File: src/rtl/exec_seq_pkg.sv
// Purpose: shared state encodings, trap cause codes and helpers for the exec/memory sequencer.
// Latency: n/a (types and constants only).
// Backpressure: n/a.
package exec_seq_pkg;

  typedef logic [2:0] state_t;

  localparam state_t S_FETCH  = 3'd0;
  localparam state_t S_FETCH2 = 3'd1;
  localparam state_t S_EXEC   = 3'd2;
  localparam state_t S_LOAD   = 3'd3;
  localparam state_t S_ST_RD  = 3'd4;
  localparam state_t S_ST_WR  = 3'd5;
  localparam state_t S_WB     = 3'd6;

  localparam logic [31:0] CAUSE_IFAULT = 32'h0000_0001;
  localparam logic [31:0] CAUSE_LFAULT = 32'h0000_0005;
  localparam logic [31:0] CAUSE_SFAULT = 32'h0000_0007;
  localparam logic [31:0] CAUSE_MEXT   = 32'h8000_000B;

  // States that own the memory port.
  function automatic logic is_mem_state(input state_t s);
    return (s == S_FETCH) || (s == S_FETCH2) || (s == S_LOAD) ||
           (s == S_ST_RD) || (s == S_ST_WR);
  endfunction

  // Access-fault cause for a memory state that timed out.
  function automatic logic [31:0] fault_cause(input state_t s);
    logic [31:0] c;
    c = CAUSE_IFAULT;
    if (s == S_LOAD) c = CAUSE_LFAULT;
    else if ((s == S_ST_RD) || (s == S_ST_WR)) c = CAUSE_SFAULT;
    return c;
  endfunction

endpackage

File: src/rtl/bus_timeout_counter.sv
// Purpose: counts cycles a memory request is held without ready; flags the access as expired.
// Latency: expired is combinational in the MEM_TIMEOUT-th waiting cycle of a request.
// Backpressure: none; completion (done) in the same cycle always suppresses expiry.
// Ports: clk, rst_n (async low); start clears the count (cycle before req rises);
//        busy = request high; done = ready; expired = give up on this access now.
module bus_timeout_counter #(
  parameter int unsigned MEM_TIMEOUT = 255
) (
  input  logic clk,
  input  logic rst_n,
  input  logic start,
  input  logic busy,
  input  logic done,
  output logic expired
);

  localparam logic [15:0] LAST = 16'(MEM_TIMEOUT - 1);

  logic [15:0] count;

  always_ff @(posedge clk or negedge rst_n) begin
    if (!rst_n) begin
      count <= '0;
    end else if (start) begin
      count <= '0;
    end else if (busy && !done && (count != LAST)) begin
      count <= count + 16'd1;
    end
  end

  // count==LAST means this is the MEM_TIMEOUT-th cycle waiting.
  assign expired = busy & ~done & (count == LAST);

endmodule

File: src/rtl/exec_mem_sequencer.sv
// Purpose: multi-cycle controller sequencing a single-cycle executor over one shared memory port
//          (fetch, split 32-bit fetch, load, store read-modify-write, writeback, traps).
// Latency: fetch(es) + 1 exec + data accesses + 1 writeback cycles per instruction.
// Backpressure: each access holds mem_req until mem_ready; MEM_TIMEOUT waiting cycles raise a fault.
// Ports: mem_* single memory port (req/we/addr/wdata out, ready/rdata in); pc/instr/read_data to
//        executor; ex_* decoded controls from executor; ext_irq level interrupt;
//        rd_we writeback strobe; trap_valid/trap_cause/trap_epc trap report.
module exec_mem_sequencer
  import exec_seq_pkg::*;
#(
  parameter logic [31:0] RESET_PC    = 32'h0000_0000,
  parameter logic [31:0] TRAP_VEC    = 32'h0000_0100,
  parameter int unsigned MEM_TIMEOUT = 255
) (
  input  logic        clk,
  input  logic        rst_n,
  output logic        mem_req,
  output logic        mem_we,
  output logic [31:0] mem_addr,
  output logic [31:0] mem_wdata,
  input  logic        mem_ready,
  input  logic [31:0] mem_rdata,
  output logic [31:0] pc,
  output logic [31:0] instr,
  output logic [31:0] read_data,
  input  logic        ex_is_load,
  input  logic        ex_is_store,
  input  logic        ex_writes_rd,
  input  logic [31:0] ex_address,
  input  logic [31:0] ex_write_data,
  input  logic [31:0] ex_pc_next,
  input  logic        ex_redirect,
  input  logic        ex_trap,
  input  logic [31:0] ex_trap_cause,
  input  logic        ext_irq,
  output logic        rd_we,
  output logic        trap_valid,
  output logic [31:0] trap_cause,
  output logic [31:0] trap_epc
);

  state_t      state, state_next;
  logic        mem_done, expired, req_next, trap_take;
  logic [31:0] cause_next, epc_next, addr_sel, pc_plus2, pc_seq;

  assign mem_done = mem_req & mem_ready;
  assign pc_plus2 = pc + 32'd2;
  // Sequential PC: 32-bit encodings advance 4, compressed ones 2.
  assign pc_seq   = ex_redirect ? ex_pc_next :
                    ((instr[1:0] == 2'b11) ? (pc + 32'd4) : pc_plus2);

  bus_timeout_counter #(.MEM_TIMEOUT(MEM_TIMEOUT)) u_timeout (
    .clk     (clk),
    .rst_n   (rst_n),
    .start   (req_next & ~mem_req),
    .busy    (mem_req),
    .done    (mem_ready),
    .expired (expired)
  );

  // State register.
  always_ff @(posedge clk or negedge rst_n) begin
    if (!rst_n) state <= S_FETCH;
    else        state <= state_next;
  end

  // Next state and trap decision.
  always_comb begin
    state_next = state;
    trap_take  = 1'b0;
    cause_next = 32'h0;
    epc_next   = pc;
    case (state)
      S_FETCH:  if (mem_done)
                  state_next = (pc[1] && (mem_rdata[17:16] == 2'b11)) ? S_FETCH2 : S_EXEC;
      S_FETCH2: if (mem_done) state_next = S_EXEC;
      S_EXEC: begin
        if (ex_trap) begin
          trap_take  = 1'b1;
          cause_next = ex_trap_cause;
        end else if (ex_is_load) begin
          state_next = S_LOAD;
        end else if (ex_is_store) begin
          state_next = S_ST_RD;
        end else begin
          state_next = S_WB;
        end
      end
      S_LOAD:   if (mem_done) state_next = S_WB;
      S_ST_RD:  if (mem_done) state_next = S_ST_WR;
      S_ST_WR:  if (mem_done) state_next = S_WB;
      S_WB: begin
        state_next = S_FETCH;
        // Interrupt is taken after the writeback retires, so it returns to the next PC.
        if (ext_irq) begin
          trap_take  = 1'b1;
          cause_next = CAUSE_MEXT;
          epc_next   = pc_seq;
        end
      end
      default:  state_next = S_FETCH;
    endcase
    // expired is already masked by mem_ready, so a late completion wins.
    if (is_mem_state(state) && expired) begin
      trap_take  = 1'b1;
      cause_next = fault_cause(state);
    end
    if (trap_take) state_next = S_FETCH;
  end

  // Outputs decoded from state.
  always_comb begin
    rd_we    = (state == S_WB) & ex_writes_rd & ~ex_is_store;
    // Request drops for one cycle after every completion or fault.
    req_next = is_mem_state(state) & ~mem_done & ~expired;
    addr_sel = pc & 32'hFFFF_FFFC;
    case (state)
      S_FETCH2:                  addr_sel = pc_plus2 & 32'hFFFF_FFFC;
      S_LOAD, S_ST_RD, S_ST_WR:  addr_sel = ex_address & 32'hFFFF_FFFC;
      default:                   addr_sel = pc & 32'hFFFF_FFFC;
    endcase
  end

  // Datapath registers.
  always_ff @(posedge clk or negedge rst_n) begin
    if (!rst_n) begin
      pc         <= RESET_PC;
      instr      <= '0;
      read_data  <= '0;
      mem_req    <= 1'b0;
      mem_we     <= 1'b0;
      mem_addr   <= '0;
      mem_wdata  <= '0;
      trap_valid <= 1'b0;
      trap_cause <= '0;
      trap_epc   <= '0;
    end else begin
      mem_req <= req_next;
      mem_we  <= req_next & (state == S_ST_WR);
      // Address/data are captured in the idle cycle before req rises and held while it is high.
      if (!mem_req) mem_addr <= addr_sel;
      if (!mem_req && (state == S_ST_WR)) mem_wdata <= ex_write_data;
      if (mem_done) begin
        case (state)
          // For a split fetch the upper halfword parks in instr[15:0] until the second word.
          S_FETCH:         instr <= pc[1] ? {16'h0000, mem_rdata[31:16]} : mem_rdata;
          S_FETCH2:        instr <= {mem_rdata[15:0], instr[15:0]};
          S_LOAD, S_ST_RD: read_data <= mem_rdata;
          default:         ;
        endcase
      end
      trap_valid <= trap_take;
      if (trap_take) begin
        pc         <= TRAP_VEC;
        trap_cause <= cause_next;
        trap_epc   <= epc_next;
      end else if (state == S_WB) begin
        pc <= pc_seq;
      end
    end
  end

endmodule
File: config.mk
export PLATFORM = asap7
export DESIGN_NAME = exec_mem_sequencer
export DESIGN_NICKNAME = d
export VERILOG_FILES = /design/src/rtl/exec_seq_pkg.sv /design/src/rtl/bus_timeout_counter.sv /design/src/rtl/exec_mem_sequencer.sv
export SDC_FILE = /design/constraint.sdc
export NUM_CORES = 1
export LEC_CHECK = 0
export ABC_AREA = 1
export BUFFER_PORTS_ARGS = -buffer_cell BUFx2_ASAP7_75t_R
export CAP_MARGIN = 40
export CORE_MARGIN = 1
export CORE_UTILIZATION = 25
export CORNER = WC
export DETAILED_ROUTE_END_ITERATION = 8
export GPL_TIMING_DRIVEN = 0
export PLACE_DENSITY = 0.46
export SLEW_MARGIN = 15
export SYNTH_ARGS = -nofsm -noshare
export SYNTH_HDL_FRONTEND = slang
export SYNTH_SLANG_ARGS = --single-unit
File: constraint.sdc
# times in ps, capacitances in fF
create_clock -name clk -period 629 [get_ports clk]
set_input_delay 125.8 -clock clk [delete_from_list [all_inputs] [get_ports clk]]
set_output_delay 125.8 -clock clk [all_outputs]
set_load 2 [all_outputs]
* Yosys cells after proc, flatten, opt, wreduce, memory -nomap -nowiden
Cells that the tools add are included.
W data, S select, Z words.
** Storage, ports and cells
- Output and inout port bits :: 228
- Bits in registers :: 246
- Logic and storage cells :: 100
- Input bits :: 169
** Operators by class
- Equality and inequality tests :: 15
- Reduce and logical (&&, ||, !) cells :: 23
- Bitwise logic cells :: 15
- Add/subtract/negate cells :: 3
- Multiplexer cells :: 31
** Operator list (number)
- $mux W32 :: 10
- $pmux W32 S2 :: 3
- $add A32 B2 Y32 const B :: 1
- $add A32 B3 Y32 const B :: 1
- $mux W16 :: 2
- $mux W3 :: 9
- $add A16 B1 Y16 const B :: 1
- $eq A16 B8 Y1 const B :: 1
- $ne A16 B8 Y1 const B :: 1
- $pmux W3 S5 :: 1
- $ne A3 B3 Y1 const B :: 4
- $and A1 B1 Y1 :: 9
- $eq A3 B3 Y1 const B :: 3
- $eq A3 B2 Y1 const B :: 2
- $not A1 Y1 :: 6
- $reduce_bool A2 Y1 :: 3
- $logic_and A1 B1 Y1 :: 5
- $logic_or A1 B1 Y1 :: 5
- $reduce_and A5 Y1 :: 1
- $eq A2 B2 Y1 const B :: 2
- $mux W2 :: 2
- $reduce_and A2 Y1 :: 2
- $reduce_or A2 Y1 :: 2
- $eq A3 B1 Y1 const B :: 1
- other kinds (7) :: 10

* Logic depth before layout (Yosys ltp)
Gate-level depths: netlist (run 1).
- Word-level depth :: 9
- Mapped depth :: 11
- Mapped depth without buffers :: 10

* Modules after synthesis
A second synthesis (run 1) with hierarchy kept.
** Unflattened totals
- Cell total of the unflattened synthesis :: 1716
- Area, all modules :: 224.576 sq um
** By module, submodules not included
- exec_mem_sequencer :: area each 202.516 sq um, cells an instance 1546, times used 1, sequential area each 86.430 sq um
- bus_timeout_counter :: area each 22.060 sq um, cells an instance 170, times used 1, sequential area each 6.065 sq um

* Worst setup path before layout (run 1)
Ideal clock, no wire load.
- Path kind :: reg-to-reg
- From :: register state[2]
- To :: register u_timeout.count[10]
- Cell stages (with the launch flop) :: 12
- Path slack :: 145.1 ps
- Data arrival time :: 444.0 ps
- Buffers on the path :: 1
- Required time :: 589.1 ps
- Clock period less this slack :: 483.9 ps
- Setup time :: 39.9 ps
- Cell sequence :: DFFASRHQNx1 > INVx3 > NOR2x2 > NOR2x1 > INVx1 > NAND2x1 > AO21x2 > INVx4 > NAND2x2 > NAND2x2 > BUFx3 > OAI21x1
** Between the ends
- Word-level cells in the longest chain between the ends :: 9
- Elaborated cells on any way between the ends :: 14
- Classes of those cells :: eq/ne (4); mux (1); bitwise (3); reduce/logical (6)
** Ends and longest elaborated chain
- start, declared :: line exec_mem_sequencer.sv:42 : state_t state, state_next;
- start signal, assigned :: line exec_mem_sequencer.sv:64 : else state <= state_next;
- $eq A3 B1 Y1 / $logic_not A3 Y1 (equally long branches) :: line exec_seq_pkg.sv:23 : return (s == S_FETCH) || (s == S_FETCH2) || (s == S_LOAD) ||
- $logic_or A1 B1 Y1 (3 in a row) :: line exec_seq_pkg.sv:23
- $logic_or A1 B1 Y1 * :: line exec_seq_pkg.sv:24 : (s == S_ST_RD) || (s == S_ST_WR);
- $and A1 B1 Y1 * (2 in a row) :: line exec_mem_sequencer.sv:115 : req_next = is_mem_state(state) & ~mem_done & ~expired;
- via req_next :: line exec_mem_sequencer.sv:43 : logic mem_done, expired, req_next, trap_take;
- $and A1 B1 Y1 * :: line exec_mem_sequencer.sv:55 : .start (req_next & ~mem_req),
- $mux W16 / $reduce_bool A2 Y1 (equally long branches)
- end signal, assigned :: line bus_timeout_counter.sv:27 : count <= count + 16'd1;
- end, declared :: line bus_timeout_counter.sv:19 : logic [15:0] count;
Mark *: on every way through the listed nets, which the timed path passes. The rest lies on a longest branch.
A chain may end at the register's enable or synchronous reset.

* Final worst setup path (run 1)
- From :: register pc[1]
- To :: output pc[1]
** RTL lines
- start, declared :: line exec_mem_sequencer.sv:23 : output logic [31:0] pc,
- start signal, assigned :: line exec_mem_sequencer.sv:158 : pc <= pc_seq;
No word-level cell between the ends.

==> results of run 1 <==
==> repair_timing <==
| item | 4_1_cts | 5_1_grt |
|---|---|---|
| resized for setup | 0 | 1 |
| setup buffers | 0 | 0 |
| endpoints found under the setup margin | 0 | 1 |
==> kinds of logic (layout without fill, tap and decap cells) <==
group / Yosys count / in the layout / synth area share, %
AOI/OAI and AO/OA: 467 / 467 / 24.48
and+or+nand+nor: 487 / 487 / 20.76
xor gates and xnor gates: 25 / 25 / 1.853
DFF: 244 / 244 / 42.74
buffers and inverters: 402 / 831 / 10.13
other: 2 / 246 / 0.04042
==> layer usage <==
layer | routed length, um | vias to the layer above | GRT usage (%)
M4 | 714 | 286 | 2.842
M2 | 3120 | 10054 | 21.95
M7 | 0 | - | 0
M5 | 403 | 0 | 2.784
M3 | 3368 | 1097 | 16.83
M6 | 0 | 0 | 0
M1 | - | 6348 | -
==> layout make-up <==
cell class                      instances  area (um2)  area share (%)
Buffer                                124       9.594           3.511
Clock buffer                           27       7.042           2.578
Clock inverter                          5      0.4082          0.1494
Inverter                              278       12.33           4.515
Multi-Input combinational cell        979       101.9           37.31
Sequential cell                       244       92.50           33.85
Tap cell                              271       7.902           2.892
Tie cell                              246       10.76           3.938
Timing Repair Buffer                  397       30.75           11.25
==> synth_stat cells (9+ instances only) <==
master,count
AO22x1,28
AO21x1,147
OR3x1,11
AO221x1,25
DFFASRHQNx1,244
NOR2x1,155
AND3x1,61
XOR2x2,24
AO32x1,31
NAND2x1,160
OA21x2,41
OAI22x1,9
OA22x2,22
AOI21x1,47
INVx1,269
AOI211x1,15
OAI21x1,90
OR2x2,15
NAND3x1,23
BUFx2,111
AND2x2,42
==> flip-flops by register name, indices dropped and copies added (netlist names), 16 cells and up <==
name             cells
instr               32
mem_addr            30
mem_wdata           32
pc                  32
read_data           32
trap_cause          32
trap_epc            32
u_timeout.count     16
==> where the power goes <==
part | switching [mW] | internal [mW] | leakage, nW | total (mW)
clock network | 0.140 | 0.185 | 156 | 0.325
logic | 0.638 | 0.471 | 2050 | 1.11
registers | 0.0767 | 0.545 | 529 | 0.623
total | 0.854 | 1.20 | 2740 | 2.06
==> worst max path at each step <==
stage	from	endpoint	slack (ps)	depth (start not counted)
finish	pc[1]	pc[1]	35	4
global route	pc[1]	pc[1]	6	4
CTS	pc[1]	pc[1]	5	4
detailed placement	pc[1]	trap_epc[19]	52	11
global placement	rst_n	mem_wdata[15]	-366	1
floorplan	state[2]	u_timeout.count[10]	145	11
==> impl_metrics.toml, run 1 <==
[finish]
drive_above_1_share_pct = 31.22
finish.utilization_pct = 31.90
fill_cell_instance_count_of_the_final_layout = 4339
final_area_um2 = 273.2
antenna_cells = 0
mostFrequentLayoutCells = "BUFx2, INVx1, DFFASRHQNx1, TIEHIx1, NAND2x1"
layoutNonFillerInstCount = 2571
mostFrequentLayoutCell = "BUFx2"
layout.nets = 2457
area_growth_syn_to_layout_pct = 26.24

[global_route]
grt_overflow = 0
grt_first_pass_wirelength_mm = 10.78
grt_max_degree = 58
globalRouteTotalUtil_pct = 9.030
grt_pass1_vias = 15929

[yosys]
synthCells = 1627
synth.top_cells.by_area = "DFFASRHQNx1, NAND2x1, NOR2x1"
sequential_fraction_of_the_synthesis_area_pct = 42.74
mappedNetlistArea_um2 = 216.4
synth_top_cell_by_area = "DFFASRHQNx1"
fraction_of_synthesis_flops_using_an_asynchronous_set_or_reset_pin_pct = 100.0
yosys.cell_types.count = 40
ys_warn_count = 1
post_synth.cell_area_avg_um2 = 0.1330
postSynth.topFlopCell = "DFFASRHQNx1"
synth.top_cell.area_share_pct = 42.74
postSynthRegisterBits = 244

[clocking]
htree_levels = 1
clock_tree.root_cell = "BUFx8"
post_cts_hold_buffer_count = 0
cts_tree = "done"
numClockSinks = 244
cts_buffers = 18
max-clock-path-buffers = 3
clk_pin_slew_ps = 22
clkLatencyLatePin_ps = 127

[drt]
post_drt_via_cell_ratio = 6.918
final_antenna_net_count = 0
totalWireLength_mm = 7.607
wl_per_cell_um = 2.959
detail_route.first_pass.iterations = 4
starting_drt_drc_count = 348
route.vias.total = 17785
drc_errors = 0

[power]
peakVddDrop_v = 0.001876
power-per-cell-area_nw_per_um2 = 7533
final_total_power_mw = 2.058
power.static_leakage_nw = 2739

[timing]
final_setup_skew_ps = 12.20
setup_repair_after_global_routing_missed_its_margin = "false"
setup_slack_of_the_critical_path_after_layout_ps = 35.24
timing.slew.headroom_pct = 38.36
hold_ws_ps = 30.36
worst_pin_slew_ps = 197.3
period_minus_slack_ps = 593.8
sum_of_negative_setup_slack_ps = 0
slew_viol_final = 0
hold_violations = 0
period_share_pct = 94.40
finalSetupViolations = 0
achievable-frequency_ghz = 1.684

[placement]
globalplace.congestion = 0.5869
dp_worst_setup_slack_ps = 52.33
placedInstanceArea_um2 = 265.8
io_buffer_count = 392
dp_hpwl_mm = 6.196
placed_cells = 2539

[critical_path]
worst_setup_path_start_kind = "flip-flop"
r2r.worst_path.cells = 11
critical_path_required_ps = 503
crit-reg2reg-launch = "pc[1]"
critical_path_buf_inv_count = 4
reg2reg_end = "trap_epc[19]"
critical_path.endpoint_type = "output pin"
reg2reg_slack_ps = 52
worstPathArrival_ps = 468
timing.setup.critical_path_class = "reg -> out"
critical_path.top_delay_family = "buffers and inverters"
crit_path_max_fanout = 10
cp_cell_sequence = "BUFx4f > INVx1 > BUFx3 > BUFx2"
timing.critical_path.slowest_stage_cell = "DFFASRHQNx1"
slowest_delay_ps = 92

[floorplan]
num_rows = 108
die_h_um = 31.42
initial_core_util_pct = 25.27
core_area_um2 = 856.6
die-width_um = 31.42
io_pins = 397
die-area_um2 = 987.3

[run]
max_capacitance_violation_count = 0

[outcome]
status = "completed"

[hold_path]
worstHoldPathType = "in -> async"
No activity file was read; power rests on OpenSTA's default activity.
==> run 2: changes to the inputs <==
--- a/config.mk
+++ b/config.mk
@@ -15,5 +15,5 @@
 export GPL_TIMING_DRIVEN = 0
 export PLACE_DENSITY = 0.46
-export SLEW_MARGIN = 15
+export SLEW_MARGIN = 20
 export SYNTH_ARGS = -nofsm -noshare
 export SYNTH_HDL_FRONTEND = slang
==> constraint.sdc (replaced) <==
# times in ps, capacitances in fF
create_clock -name clk -period 629 [get_ports clk]
set_input_delay 125.8 -clock clk [delete_from_list [all_inputs] [get_ports clk]]
set_output_delay 125.8 -clock clk [all_outputs]
set_load 0.5 [all_outputs]
==> run 2 against run 1 <==
Power shrank 5.4%. Worst setup slack gained 7.4 ps. Critical path type unchanged. First-iteration DRC count shrank 9.5%. Sequential power is essentially flat. Global-route usage shrank 0.050 points. Largest cell class unchanged. Combinational power shrank 8%. Sequential cell count is the same. Critical path depth is the same.
==> impl_metrics.toml, run 2 (synthesis results as in run 1) <==
[drt]
post_drt_via_cell_ratio = 6.871
totalWireLength_mm = 7.586
starting_drt_drc_count = 315
drc_errors = 0
detail_route.first_pass.iterations = 4
final_antenna_net_count = 0
route.vias.total = 17651
wl_per_cell_um = 2.953

[power]
power-per-cell-area_nw_per_um2 = 7145
peakVddDrop_v = 0.001907
power.static_leakage_nw = 2720

[finish]
layout.nets = 2458
finish.utilization_pct = 31.80
sequential_cell_area_um2 = 92.50
area_growth_syn_to_layout_pct = 25.85
drive_above_1_share_pct = 31.16
mostFrequentLayoutCell = "BUFx2"
mostFrequentLayoutCells = "BUFx2, INVx1, DFFASRHQNx1, TIEHIx1, NAND2x1"
antenna_cells = 0
multi_input_comb_area_um2 = 101.9
fill_cell_instance_count_of_the_final_layout = 4346

[floorplan]
die-area_um2 = 987.3
core_area_um2 = 856.6
initial_core_util_pct = 25.27
num_rows = 108
io_pins = 397
die-width_um = 31.42
die_h_um = 31.42

[placement]
io_buffer_count = 392
dp_worst_setup_slack_ps = 55.28
dp_hpwl_mm = 6.186
globalplace.congestion = 0.5869

[clocking]
cts_buffers = 18
clk_pin_slew_ps = 23
numClockSinks = 244
clock_tree.root_cell = "BUFx8"
postCtsSetupBuffers = 0
cts_tree = "done"
clkLatencyLatePin_ps = 128
max-clock-path-buffers = 3
htree_levels = 1

[timing]
period_minus_slack_ps = 586.3
sum_of_negative_setup_slack_ps = 0
timing.slew.headroom_pct = 38.20
finalSetupViolations = 0
setup_slack_of_the_critical_path_after_layout_ps = 42.66
slew_viol_final = 0
setup_repair_after_global_routing_missed_its_margin = "false"
hold_violations = 0
period_share_pct = 93.22
achievable-frequency_ghz = 1.705
final_setup_skew_ps = 12.66
worst_pin_slew_ps = 197.8

[hold_path]
worstHoldPathType = "in -> async"

[critical_path]
slowest_delay_ps = 91
worst_setup_path_start_kind = "flip-flop"
worstPathArrival_ps = 461
cp_cell_sequence = "BUFx4f > INVx1 > BUFx3 > BUFx2"
timing.critical_path.slowest_stage_cell = "DFFASRHQNx1"
timing.setup.critical_path_class = "reg -> out"
critical_path.endpoint_type = "output pin"
crit_path_max_fanout = 10
critical_path_required_ps = 503

[global_route]
globalRouteTotalUtil_pct = 8.979
grt_overflow = 0
grt_first_pass_wirelength_mm = 10.71
grt_pass1_vias = 15699
grt_max_degree = 55

[outcome]
status = "completed"

[run]
max_capacitance_violation_count = 0
## run 2: cell count changes in the layout (fill, tap and decap cells not counted)
cell     before  now
BUFx10        3    0
BUFx16f      17   18
BUFx2       502  504
BUFx24        4    3
BUFx8         8    6
INVx4         2    3
## run 2: stage by stage
stage,power [mW],instances,hold slack (ps),instance area (um2)
after floorplan,1.308,1871,79.42,227.1
after global placement,1.655,2534,83.35,263.6
after detailed placement,1.659,2539,83.26,265.6
after CTS,1.966,2569,18.99,272.4
after global routing,2.037,2569,17.61,272.4
final,1.946,2569,24.35,272.4
## run 2: cell type report
cell class              count  share of cell area, %
multi-input cells         979                  37.42
tie cells                 246                  3.951
clock inverters             6                 0.1820
inverters                 278                  4.529
plain buffers             124                  3.522
flip-flops and latches    244                  33.96
repair buffers            398                  11.27
well taps                 271                  2.901
clock buffers              23                  2.259
## run 2: path summary, 6_finish.rpt
path	depth (start not counted)	start	slack (ps)	to
worst min-delay path	2	rst_n	24	trap_epc[29]
max in group asynchronous	4	rst_n	393	mem_wdata[12]
worst min register to register	1	u_timeout.count[4]	82	u_timeout.count[4]
worst max register to register	11	pc[1]	55	trap_epc[19]
min in group clk	2	mem_rdata[31]	34	read_data[31]
worst max-delay path	4	pc[1]	43	pc[1]
## run 2: critical path, delay by kind of cell (launching register included)
kind                   cells  cell delay [ps]
buffers and inverters      4              227
flip-flops                 1               91
## run 2: what timing repair did
item / 4_1_cts / 5_1_grt
hold buffers: 1 / 0
resized for setup: 0 / 1
endpoints found under the setup margin: 0 / 1
hold endpoints to repair: 19 / 0
## run 2: layer usage
metal,routed length [um],track usage [%]
M7,0,0
M6,0,0
M4,695,2.660
M3,3365,16.76
M2,3149,22.02
M5,374,2.688
## run 2: report_power, final
group | internal [mW] | total (mW) | switching, mW | leakage (nW)
combinational | 0.468 | 1.02 | 0.550 | 2050
sequential | 0.545 | 0.622 | 0.0767 | 529
clock | 0.163 | 0.304 | 0.140 | 139
total | 1.18 | 1.95 | 0.767 | 2720
==> run 3: changes to the inputs <==
- CORE_ASPECT_RATIO: not set -> 0.75
==> run 3 against run 2 <==
Non-clock buffer count is the same. Routed wire length up 1.5%. Clock skew is 1.2 ps higher.
==> impl_metrics.toml, run 3 (synthesis results as in run 1) <==
[finish]
final_area_um2 = 272.2
area_growth_syn_to_layout_pct = 25.76
multi_input_comb_area_um2 = 101.9
mostFrequentLayoutCell = "BUFx2"
mostFrequentLayoutCells = "BUFx2, INVx1, DFFASRHQNx1, TIEHIx1, NAND2x1"
layoutNonFillerInstCount = 2537
layout.nets = 2458
fill_cell_instance_count_of_the_final_layout = 4310
drive_above_1_share_pct = 31.25
antenna_cells = 0
sequential_cell_area_um2 = 92.50

[run]
max_capacitance_violation_count = 0

[drt]
totalWireLength_mm = 7.699
route.vias.total = 18098
post_drt_via_cell_ratio = 7.134
wl_per_cell_um = 3.035
drc_errors = 0
final_antenna_net_count = 0
detail_route.first_pass.iterations = 4
starting_drt_drc_count = 263

[timing]
final_setup_skew_ps = 13.82
achievable-frequency_ghz = 1.698
slew_viol_final = 0
hold_ws_ps = 27.78
period_share_pct = 93.61
timing.slew.headroom_pct = 39.85
worst_pin_slew_ps = 192.5
hold_violations = 0
setup_repair_after_global_routing_missed_its_margin = "false"
period_minus_slack_ps = 588.8
finalSetupViolations = 0

[hold_path]
worstHoldPathType = "in -> async"

[critical_path]
timing.setup.critical_path_class = "reg -> out"
reg2reg_end = "trap_epc[19]"
worst_setup_path_start_kind = "flip-flop"
worstPathArrival_ps = 463
critical_path_required_ps = 503
crit-reg2reg-launch = "pc[1]"
critical_path.endpoint_type = "output pin"
r2r.worst_path.cells = 11
reg2reg_slack_ps = 52
crit_path_max_fanout = 10

[floorplan]
die_h_um = 27.48
core_area_um2 = 860.7
die-area_um2 = 988.6
initial_core_util_pct = 25.15
die-width_um = 35.97
num_rows = 94
io_pins = 397

[power]
power_switching_share_pct = 39.44
cellInternalPower_mw = 1.191
power.static_leakage_nw = 2732
power-per-cell-area_nw_per_um2 = 7243
comb_power_share_pct = 52.1
share_seq_of_total_power_pct = 31.6
peakVddDrop_v = 0.002135
p_switching_mw = 0.7775
clockPowerShare_pct = 16.3

[clocking]
cts_tree = "done"
clock_tree.root_cell = "BUFx8"
clkLatencyLatePin_ps = 128
clk_pin_slew_ps = 21
htree_levels = 1
numClockSinks = 244
max-clock-path-buffers = 3
postCtsSetupBuffers = 0
cts_buffers = 18

[global_route]
grt_first_pass_wirelength_mm = 10.81
grt_overflow = 0
grt_pass1_vias = 16002
grt_max_degree = 54
globalRouteTotalUtil_pct = 9.057

[outcome]
status = "completed"

[placement]
placed_cells = 2504
io_buffer_count = 392
placedInstanceArea_um2 = 264.6
dp_hpwl_mm = 6.251
globalplace.congestion = 0.5888
run 3: cell count changes in the layout (fill, tap and decap cells not counted):
cell / before / now
INVx6: 0 / 1
INVx5: 1 / 0
INVx4: 3 / 2
BUFx10: 0 / 1
CKINVDCx6p67: 0 / 1
BUFx8: 6 / 8
BUFx2: 504 / 505
INVx3: 4 / 3
run 3: power by group through the flow:
stage | clock network, mW | registers (mW) | logic (mW)
2_1_floorplan | 0 | 0.619 | 0.689
3_5_place_dp | 0 | 0.630 | 1.03
5_1_grt | 0.339 | 0.631 | 1.09
3_3_place_gp | 0 | 0.633 | 1.03
6_report | 0.320 | 0.624 | 1.03
4_1_cts | 0.327 | 0.624 | 1.04
run 3: final cells by class:
cell class                      instances  share of cell area (%)
Tie cell                              246                   3.953
Multi-Input combinational cell        979                   37.45
Timing Repair Buffer                  398                   11.28
Clock buffer                           27                   2.491
Buffer                                124                   3.525
Sequential cell                       244                   33.98
Tap cell                              236                   2.528
Clock inverter                          5                  0.2571
Inverter                              278                   4.532
run 3: metrics by stage:
stage	setup TNS (ps)	power, mW	util [%]	worst slack, ps
6_report	0	1.972	31.62	40.22
5_1_grt	0	2.059	31.62	15.34
4_1_cts	0	1.987	31.61	10.59
3_5_place_dp	0	1.662	30.74	55.33
3_3_place_gp	-81699	1.660	30.51	-369.9
2_1_floorplan	0	1.308	-	145.1
run 3: worst max path at each step:
stage	start	depth (start not counted)	to
after floorplan	state[2]	11	u_timeout.count[10]
after global placement	rst_n	1	mem_wdata[3]
after detailed placement	pc[1]	11	trap_epc[19]
after CTS	pc[1]	4	pc[1]
after global routing	pc[1]	4	pc[1]
final	pc[1]	4	pc[1]
run 3: critical path, cell delays in order (launching register included):
cell and delay [ps]:
DFFASRHQNx1 95, BUFx4f 48, INVx1 62, BUFx3 71, BUFx2 47
run 3: per-layer routing:
metal  part of all wire [%]  global-route usage, %  wire length [um]  vias to the layer above
M7                        0                      0                 0                        -
M6                        0                      0                 0                        0
M5                      5.3                  2.728               406                        0
M4                       11                  3.437               814                      327
M3                       41                  15.75              3164                     1236
M2                       43                  22.91              3314                    10185
M1                        -                      -                 -                     6350
run 3: what timing repair did:
| action | 4_1_cts | 5_1_grt |
|---|---|---|
| setup endpoints to repair | 0 | 1 |
| hold endpoints to repair | 0 | 1 |
| gates resized for setup | 0 | 1 |
| hold buffers | 0 | 1 |
